## config.mk

```make
export PLATFORM = asap7
export DESIGN_NAME = rv32_bus_arbiter
export DESIGN_NICKNAME = d
export VERILOG_FILES = /design/src/rtl/rv32_bus_pkg.sv /design/src/rtl/rv32_bus_timeout.sv /design/src/rtl/rv32_bus_arbiter.sv
export SDC_FILE = /design/constraint.sdc
export NUM_CORES = 1
export LEC_CHECK = 0
export BUFFER_PORTS_ARGS = -buffer_cell BUFx2_ASAP7_75t_R
export CORE_MARGIN = 1.5
export CORE_UTILIZATION = 51
export CORNER = WC
export CTS_BUF_LIST = BUFx8_ASAP7_75t_R BUFx16f_ASAP7_75t_R
export DETAILED_ROUTE_END_ITERATION = 8
export PLACE_DENSITY = 0.84
export SYNTH_ARGS = -nofsm -noshare
export SYNTH_HDL_FRONTEND = slang
export SYNTH_SLANG_ARGS = --single-unit
```

## constraint.sdc

```tcl
# times in ps, capacitances in fF
create_clock -name clk -period 1230 [get_ports clk]
set_clock_uncertainty 20 [all_clocks]
set_input_delay 307.5 -clock clk [delete_from_list [all_inputs] [get_ports clk]]
set_output_delay 307.5 -clock clk [all_outputs]
set_load 2 [all_outputs]
```

## src/rtl/rv32_bus_pkg.sv

```systemverilog
// rv32_bus_pkg: shared types for the instruction/data bus arbiter.
//   rv32_bus_state_t       - arbiter FSM state
//   rv32_bus_grant_t       - which requester owns the bus (shared with the hazard unit)
//   RV32_BUS_TIMEOUT_WIDTH - width of the bus wait counter
package rv32_bus_pkg;
    typedef enum logic [1:0] {BUS_IDLE, BUS_INSTR, BUS_DATA} rv32_bus_state_t;
    typedef enum logic {GRANT_INSTR, GRANT_DATA} rv32_bus_grant_t;
    localparam int RV32_BUS_TIMEOUT_WIDTH = 8;
endpackage

```

## src/rtl/rv32_bus_timeout.sv

```systemverilog
// rv32_bus_timeout: bus wait-state counter with timeout detection.
//   clk, reset : clock, asynchronous active-high reset
//   clear      : zero the counter (new grant)
//   inc        : count one wait cycle
//   expired    : this wait cycle is the TIMEOUT_CYCLES-th with no ready (0 disables)
module rv32_bus_timeout
    import rv32_bus_pkg::*;
#(
    parameter int TIMEOUT_CYCLES = 255
) (
    input  logic clk,
    input  logic reset,
    input  logic clear,
    input  logic inc,
    output logic expired
);
    localparam logic [RV32_BUS_TIMEOUT_WIDTH-1:0] LIMIT = RV32_BUS_TIMEOUT_WIDTH'(TIMEOUT_CYCLES - 1);

    logic [RV32_BUS_TIMEOUT_WIDTH-1:0] count_q, count_d;

    always_comb count_d = clear ? '0 : inc ? count_q + 1'b1 : count_q;

    always_ff @(posedge clk or posedge reset)
        if (reset) count_q <= '0;
        else       count_q <= count_d;

    // The counter holds completed wait cycles; the current one is the last allowed when it equals LIMIT.
    assign expired = (TIMEOUT_CYCLES != 0) && (count_q == LIMIT);
endmodule

```

## src/rtl/rv32_bus_arbiter.sv

```systemverilog
// rv32_bus_arbiter: single-outstanding arbiter sharing one memory port between fetch and mem stage.
//   clk, reset                 : clock, asynchronous active-high reset
//   instr_* in/out             : fetch read request, registered read data, ready/fault pulses
//   data_* in/out              : load/store request, registered read data, ready/fault pulses
//   mem_* out                  : registered bus address/strobes/write data/byte enables
//   mem_read_value_in, mem_ready_in, mem_fault_in : bus response
module rv32_bus_arbiter
    import rv32_bus_pkg::*;
#(
    parameter int TIMEOUT_CYCLES = 255
) (
    input  logic        clk,
    input  logic        reset,
    input  logic        instr_read_in,
    input  logic [31:0] instr_address_in,
    output logic [31:0] instr_read_value_out,
    output logic        instr_ready_out,
    output logic        instr_fault_out,
    input  logic        data_read_in,
    input  logic        data_write_in,
    input  logic [31:0] data_address_in,
    input  logic [31:0] data_write_value_in,
    input  logic [3:0]  data_write_mask_in,
    output logic [31:0] data_read_value_out,
    output logic        data_ready_out,
    output logic        data_fault_out,
    output logic [31:0] mem_address_out,
    output logic        mem_read_out,
    output logic        mem_write_out,
    output logic [31:0] mem_write_value_out,
    output logic [3:0]  mem_write_mask_out,
    input  logic [31:0] mem_read_value_in,
    input  logic        mem_ready_in,
    input  logic        mem_fault_in
);
    rv32_bus_state_t state_q, state_d;
    rv32_bus_grant_t last_grant_q, last_grant_d;
    logic [31:0] mem_address_q, mem_address_d, mem_write_value_q, mem_write_value_d;
    logic [3:0]  mem_write_mask_q, mem_write_mask_d;
    logic        mem_read_q, mem_read_d, mem_write_q, mem_write_d;
    logic [31:0] instr_value_q, instr_value_d, data_value_q, data_value_d;
    logic        instr_ready_q, instr_ready_d, instr_fault_q, instr_fault_d;
    logic        data_ready_q, data_ready_d, data_fault_q, data_fault_d;
    logic        data_req, pick_instr, clear, expired, busy, done, fault;
    logic [31:0] rvalue;

    assign data_req   = data_read_in | data_write_in;
    // Fetch loses ties unless data owned the previous grant, so neither side can starve.
    assign pick_instr = instr_read_in && (!data_req || last_grant_q == GRANT_DATA);
    assign busy       = state_q != BUS_IDLE;
    assign done       = mem_ready_in || expired;
    // A timeout completes like a response with fault set and zero data.
    assign fault      = !mem_ready_in || mem_fault_in;
    assign rvalue     = mem_ready_in ? mem_read_value_in : '0;
    assign clear      = !busy && (instr_read_in || data_req);

    rv32_bus_timeout #(.TIMEOUT_CYCLES(TIMEOUT_CYCLES)) u_timeout (
        .clk    (clk),
        .reset  (reset),
        .clear  (clear),
        .inc    (busy && !mem_ready_in),
        .expired(expired)
    );

    always_comb begin
        state_d           = state_q;
        last_grant_d      = last_grant_q;
        mem_address_d     = mem_address_q;
        mem_write_value_d = mem_write_value_q;
        mem_write_mask_d  = mem_write_mask_q;
        mem_read_d        = mem_read_q;
        mem_write_d       = mem_write_q;
        instr_value_d     = instr_value_q;
        data_value_d      = data_value_q;
        instr_ready_d     = 1'b0;
        instr_fault_d     = 1'b0;
        data_ready_d      = 1'b0;
        data_fault_d      = 1'b0;
        if (!busy) begin
            if (pick_instr) begin
                state_d           = BUS_INSTR;
                last_grant_d      = GRANT_INSTR;
                mem_address_d     = instr_address_in & 32'hFFFF_FFFC;
                mem_write_value_d = '0;
                mem_write_mask_d  = '0;
                mem_read_d        = 1'b1;
                mem_write_d       = 1'b0;
            end else if (data_req) begin
                state_d           = BUS_DATA;
                last_grant_d      = GRANT_DATA;
                mem_address_d     = data_address_in & 32'hFFFF_FFFC;
                mem_write_value_d = data_write_value_in;
                mem_write_mask_d  = data_write_mask_in;
                mem_read_d        = !data_write_in;
                mem_write_d       = data_write_in;
            end
        end else if (done) begin
            state_d     = BUS_IDLE;
            mem_read_d  = 1'b0;
            mem_write_d = 1'b0;
            if (state_q == BUS_INSTR) begin
                instr_ready_d = 1'b1;
                instr_fault_d = fault;
                instr_value_d = rvalue;
            end else begin
                data_ready_d = 1'b1;
                data_fault_d = fault;
                data_value_d = mem_write_q ? '0 : rvalue;
            end
        end
    end

    always_ff @(posedge clk or posedge reset)
        if (reset) begin
            state_q           <= BUS_IDLE;
            last_grant_q      <= GRANT_INSTR;
            mem_address_q     <= '0;
            mem_write_value_q <= '0;
            mem_write_mask_q  <= '0;
            mem_read_q        <= 1'b0;
            mem_write_q       <= 1'b0;
            instr_value_q     <= '0;
            data_value_q      <= '0;
            instr_ready_q     <= 1'b0;
            instr_fault_q     <= 1'b0;
            data_ready_q      <= 1'b0;
            data_fault_q      <= 1'b0;
        end else begin
            state_q           <= state_d;
            last_grant_q      <= last_grant_d;
            mem_address_q     <= mem_address_d;
            mem_write_value_q <= mem_write_value_d;
            mem_write_mask_q  <= mem_write_mask_d;
            mem_read_q        <= mem_read_d;
            mem_write_q       <= mem_write_d;
            instr_value_q     <= instr_value_d;
            data_value_q      <= data_value_d;
            instr_ready_q     <= instr_ready_d;
            instr_fault_q     <= instr_fault_d;
            data_ready_q      <= data_ready_d;
            data_fault_q      <= data_fault_d;
        end

    assign instr_read_value_out = instr_value_q;
    assign instr_ready_out      = instr_ready_q;
    assign instr_fault_out      = instr_fault_q;
    assign data_read_value_out  = data_value_q;
    assign data_ready_out       = data_ready_q;
    assign data_fault_out       = data_fault_q;
    assign mem_address_out      = mem_address_q;
    assign mem_read_out         = mem_read_q;
    assign mem_write_out        = mem_write_q;
    assign mem_write_value_out  = mem_write_value_q;
    assign mem_write_mask_out   = mem_write_mask_q;
endmodule
```

==> results.tsv, run 1 <==
metric	value	unit
wl_m3	1080	um
synthAdderAreaFrac	0	%
highest_layer	M5	
synth_compound_area_share	19.7	%
die_h	16.5	um
routedWlPerCell	2.21	um
yosysWarnings	1	
first_pass_iters	4	
m2Wirelength	748	um
path_clk_slew	18	ps
synth_top_area_cell	DFFASRHQNx1	
required	1278	ps
grt_pass1_vias	6900	
core	179	um2
synth_area_per_cell	0.159	um2
setup_slack	510	ps
max-cap-violations	0	
finalNonFillerCells	1094	
cts_tree	done	
die-area	274	um2
crit_cells	6	
ctsResizeCount	0	
cpMaxStageDelayCell	BUFx3	
die_w	16.5	um
start_util	52.4	%
min_path_type	reg -> reg	
netlist.area_leader.share	59.6	%
synthArstFlopShare	100	%
fin_crit_sh	58.6	%
period_minus_slack	720	ps
diodes	0	
cts_setup_buffers	0	
placed_cells	1062	
timing.critical_path.slowest_cell_delay	122	ps
synth-xor-area-share	0	%
synthSimpleGateAreaFrac	9.37	%
pre_cts_slack	420	ps
cts-buffers-inserted	17	
final_util	70.9	%
critPathCaptureType	flop	
via_per_inst	6.81	
path_delay_family	simple AND/OR/NAND/NOR gates	
synth_area	93.5	um2
m4_length	427	um
nNetsFinal	1122	
synth_comb_area_leader	compound AO/OA/AOI/OAI gates	
final_hold_viol_count	0	
cts.sinks	147	
grtUsageTotal	10.5	%
worst_hold_slack	72.2	ps
cp_num_buf_inv	2	
leakage	1130	nW
synth_top_flop_cell	DFFASRHQNx1	
synth_area_leaders	DFFASRHQNx1 60%, AO21x1 7.0%, AND4x1 7.0%	
dr_total_vias	7453	
setup_viol	0	
final_max_slew_viol_count	0	
seq_area_frac_synth	59.6	%
ir_drop	0.00139	V
num_rows	49	
syn_inst	589	
tightest_slew	263	ps
drt_iter0_drc	233	
io_pins	277	
synth_cell_types	29	
hold_buffers	0	
critPathLaunchType	input port	
ff2ff_path_depth	5	
root_buffer	BUFx8	
worstPathArrival	768	ps
rsz0062_at_grt	false	
fmax	1.39	GHz
slew_headroom	17.8	%
tns	0	ps
status	finished, final reports clean	
netlist_top_cells_count	147 x DFFASRHQNx1, 145 x INVx1, 75 x AO21x1, 64 x AND4x1, 41 x BUFx2	
routed_wl	2420	um
clock_path_buffers	2	
cp_max_fo	58	
h-tree-depth	4	
synth_seq_cells	147	
ant_nets	0	
drive_gt1_share	35.8	%
worstSetupPathType	in -> reg	
holdPathStages	1	
grt_pass1_wl	3720	um
clk_latency	111	ps
power_density	4460	nW/um2
dpl.hpwl	1780	um
grt_max_degree	90	
port_buffers	270	
areaGrowthSynthToFinish	35.4	%
post-synth-top-count-cell	DFFASRHQNx1	
multi_input_area	27.2	um2
fillers	933	
crit_chain	BUFx2 -> OR3x1 -> NAND2x1 -> BUFx3 -> AND5x1 -> AO21x1	
grt_remaining_overflow	0	
drc	0	
place.gp.congestion	0.574	
seqCellArea	55.7	um2
==> area by class of cell <==
class,count,area share [%]
clock buffer,17,4.19
timing repair buffer,277,16.0
inverter,147,5.16
sequential,147,44.0
tap,98,2.26
clock inverter,15,1.72
tie,149,5.15
multi-input combinational,244,21.5
==> stage by stage <==
step,instance area (um2),power [mW]
finish,127,0.565
global route,127,0.584
CTS,127,0.567
detailed placement,119,0.433
global placement,119,0.430
floorplan,99.9,0.363
==> cell families after synthesis <==
family	Yosys count
buf+inv	196
compound gates	156
flops	147
simple gates	88
other cells	2
==> routing by layer <==
layer	vias up	global-route usage (%)
M3	698	18.7
M5	0	4.78
M4	154	7.75
M1	2656	-
M7	-	0
M6	0	0
M2	3945	21.1
==> state kept, by name, summed over array words and instances, names as in the netlist, 2 cells and up <==
signal	count
mem_write_mask_out	4
state_q	2
instr_read_value_out	32
u_timeout.count_q	8
mem_address_out	30
data_read_value_out	32
mem_write_value_out	32
==> placed cells by master, fill, tap and decap left out, types with 3 or more instances in the layout <==
master and n:
INVx4 3, AO222x2 30, AND2x2 5, INVx5 4, BUFx2 275, AO22x1 36
TIEHIx1 147, NOR2x1 4, AOI21x1 4, AO21x1 75, INVx2 4, OR3x1 3
BUFx16f 16, NAND2x1 3, INVx3 3, AND3x1 3, INVx1 142, AND4x1 64
DFFASRHQNx1 147, INVx6 3
==> worst paths after layout <==
| kind | from | slack (ps) | endpoint |
|---|---|---|---|
| setup / recovery | data_write_in | 510 | u_timeout.count_q[7] |
| hold / removal | last_grant_q | 72 | last_grant_q |
| setup reg to reg | state_q[0] | 644 | u_timeout.count_q[7] |
| hold reg to reg | last_grant_q | 72 | last_grant_q |
| max in group asynchronous | reset | 762 | data_read_value_out[17] |
| min in group asynchronous | reset | 221 | mem_write_value_out[5] |
==> power by group <==
part / internal [mW] / leakage, nW / switching (mW)
sequential: 0.174 / 327 / 0.0157
combinational: 0.107 / 660 / 0.134
clock: 0.0787 / 143 / 0.0548
Power figures use the tool's default switching activity.
==> run 2: changes to the inputs <==
CORE_UTILIZATION = 46   (was 51)
PLACE_DENSITY = 0.8   (was 0.84)
clock period = 585 ps   (was 1230 ps; I/O delays follow)
==> run 2 against run 1 <==
Net effect: power grew 110%; sequential share of layout area down 0.091 points; sequential power is 110% higher; flip-flop and latch count is the same; wire length rose by 3.3%; utilization shrank 7.3 points; critical path depth is 1 lower; critical path type is now reg -> reg.
==> results.tsv, run 2 (synthesis results as in run 1) <==
metric	value	unit	change
final_hold_viol_count	0		unchanged
worstPathArrival	577	ps	was 768 ps
final_common_cell	BUFx2		unchanged
final_max_slew_viol_count	0		unchanged
wl_m3	1090	um	was 1080 um
drc	0		unchanged
setup_viol	0		unchanged
ir_drop	0.00276	V	was 0.00139 V
rsz0062_at_grt	false		unchanged
min_path_type	in -> reg		was reg -> reg
clk_latency	114	ps	was 111 ps
slew_headroom	21.6	%	was 17.8%
timing.critical_path.slowest_cell_delay	118	ps	was 122 ps
cp_max_fo	19		was 58
tns	0	ps	unchanged
cts_tree	done		unchanged
io_pins	277		unchanged
dpl.hpwl	1860	um	was 1780 um
final_cell_mix	273 x BUFx2, 147 x DFFASRHQNx1, 147 x TIEHIx1		was 275 x BUFx2, 147 x DFFASRHQNx1, 147 x TIEHIx1
ctsResizeCount	0		unchanged
h-tree-depth	4		unchanged
grt_max_degree	81		was 90
root_buffer	BUFx8		unchanged
die_h	17.3	um	was 16.5 um
first_pass_iters	6		was 4
routedWlPerCell	2.26	um	was 2.21 um
crit_chain	OR4x1 -> OR5x1 -> AO21x2 -> BUFx6f -> AO21x1		was BUFx2 -> OR3x1 -> NAND2x1 -> BUFx3 -> AND5x1 -> AO21x1
place.gp.congestion	0.579		was 0.574
power.total	1.19	mW	was 565 uW
pre_cts_slack	71.7	ps	was 420 ps
nNetsFinal	1130		was 1122
path_clk_slew	19	ps	was 18 ps
critPathCaptureType	flop		unchanged
die_w	17.3	um	was 16.5 um
port_buffers	270		unchanged
grt_remaining_overflow	0		unchanged
start_util	46.9	%	was 52.4%
grtUsageTotal	9.96	%	was 10.5%
ant_nets	0		unchanged
worst_hold_slack	41.7	ps	was 72.2 ps
setup_slack	85.3	ps	was 510 ps
worstSetupPathType	reg -> reg		was in -> reg
cts.sinks	147		unchanged
num_rows	52		was 49
hold_buffers	0		unchanged
cts_setup_buffers	0		unchanged
period_minus_slack	500	ps	
core	199	um2	was 179 um2
m4_length	449	um	was 427 um
fin_crit_sh	85.4	%	
status	finished, final reports clean		unchanged
tightest_slew	251	ps	was 263 ps
dr_total_vias	7498		was 7453
drt_iter0_drc	256		was 233
fillers	1023		was 933
via_per_inst	6.77		was 6.81
m2Wirelength	793	um	was 748 um
power_density	9360	nW/um2	was 4460 nW/um2
critPathLaunchType	flop		was input port
areaGrowthSynthToFinish	35.7	%	was 35.4%
drive_gt1_share	36.3	%	was 35.8%
leakage	1150	nW	was 1130 nW
stdcell_area	127	um2	about the same
diodes	0		unchanged
clock_path_buffers	2		unchanged
grt_pass1_vias	6954		was 6900
dpl_cell_area	120	um2	was 119 um2
die-area	298	um2	was 274 um2
routed_wl	2500	um	was 2420 um
cpMaxStageDelayCell	DFFASRHQNx1		was BUFx3
grt_pass1_wl	3810	um	was 3720 um
max-cap-violations	0		unchanged
fmax	2.00	GHz	
required	662	ps	was 1278 ps
cts-buffers-inserted	17		unchanged
[run 2: power by group]
group | switching (mW) | total [mW] | internal [mW]
clock network | 0.105 | 0.274 | 0.169
registers | 0.0333 | 0.399 | 0.366
logic | 0.285 | 0.514 | 0.228
[run 2: layout make-up]
cell class                 instances  area (um2)  share of cell area (%)
sequential                       147        55.7                    43.9
timing repair buffer             285        21.1                    16.7
multi-input combinational        244        27.2                    21.4
tie                              149        6.52                    5.14
clock inverter                    13        1.04                   0.816
inverter                         147        6.56                    5.17
tap                              104        3.03                    2.39
clock buffer                      19        5.66                    4.46
[run 2: worst paths after layout]
path	start	endpoint	cells after the start	slack, ps
setup / recovery	u_timeout.count_q[3]	data_read_value_out[3]	5	85
hold / removal	data_write_value_in[31]	mem_write_value_out[31]	2	42
setup reg to reg	u_timeout.count_q[3]	data_read_value_out[3]	5	85
hold reg to reg	u_timeout.count_q[5]	u_timeout.count_q[5]	1	73
max in group asynchronous	reset	data_read_value_out[27]	3	329
min in group asynchronous	reset	mem_write_value_out[24]	2	62
[run 2: stage by stage]
step | util [%] | std cells
floorplan | - | 736
global placement | 60.3 | 1076
detailed placement | 60.3 | 1076
CTS | 63.6 | 1108
global route | 63.6 | 1108
finish | 63.6 | 1108
[run 2: metal layers]
metal,up-vias,global-route usage [%],share of wire [%]
M2,3983,20.2,32
M1,2672,-,-
M7,-,0,0
M5,2,4.20,6.5
M3,682,18.0,44
M4,157,7.28,18
M6,2,0,0
[run 2: critical path: cells and delay by family (launching register included)]
kind,cells,cell delay (ps)
and+or+nand+nor,2,167
DFF,1,118
AOI/OAI and AO/OA,2,117
buffers and inverters,1,55
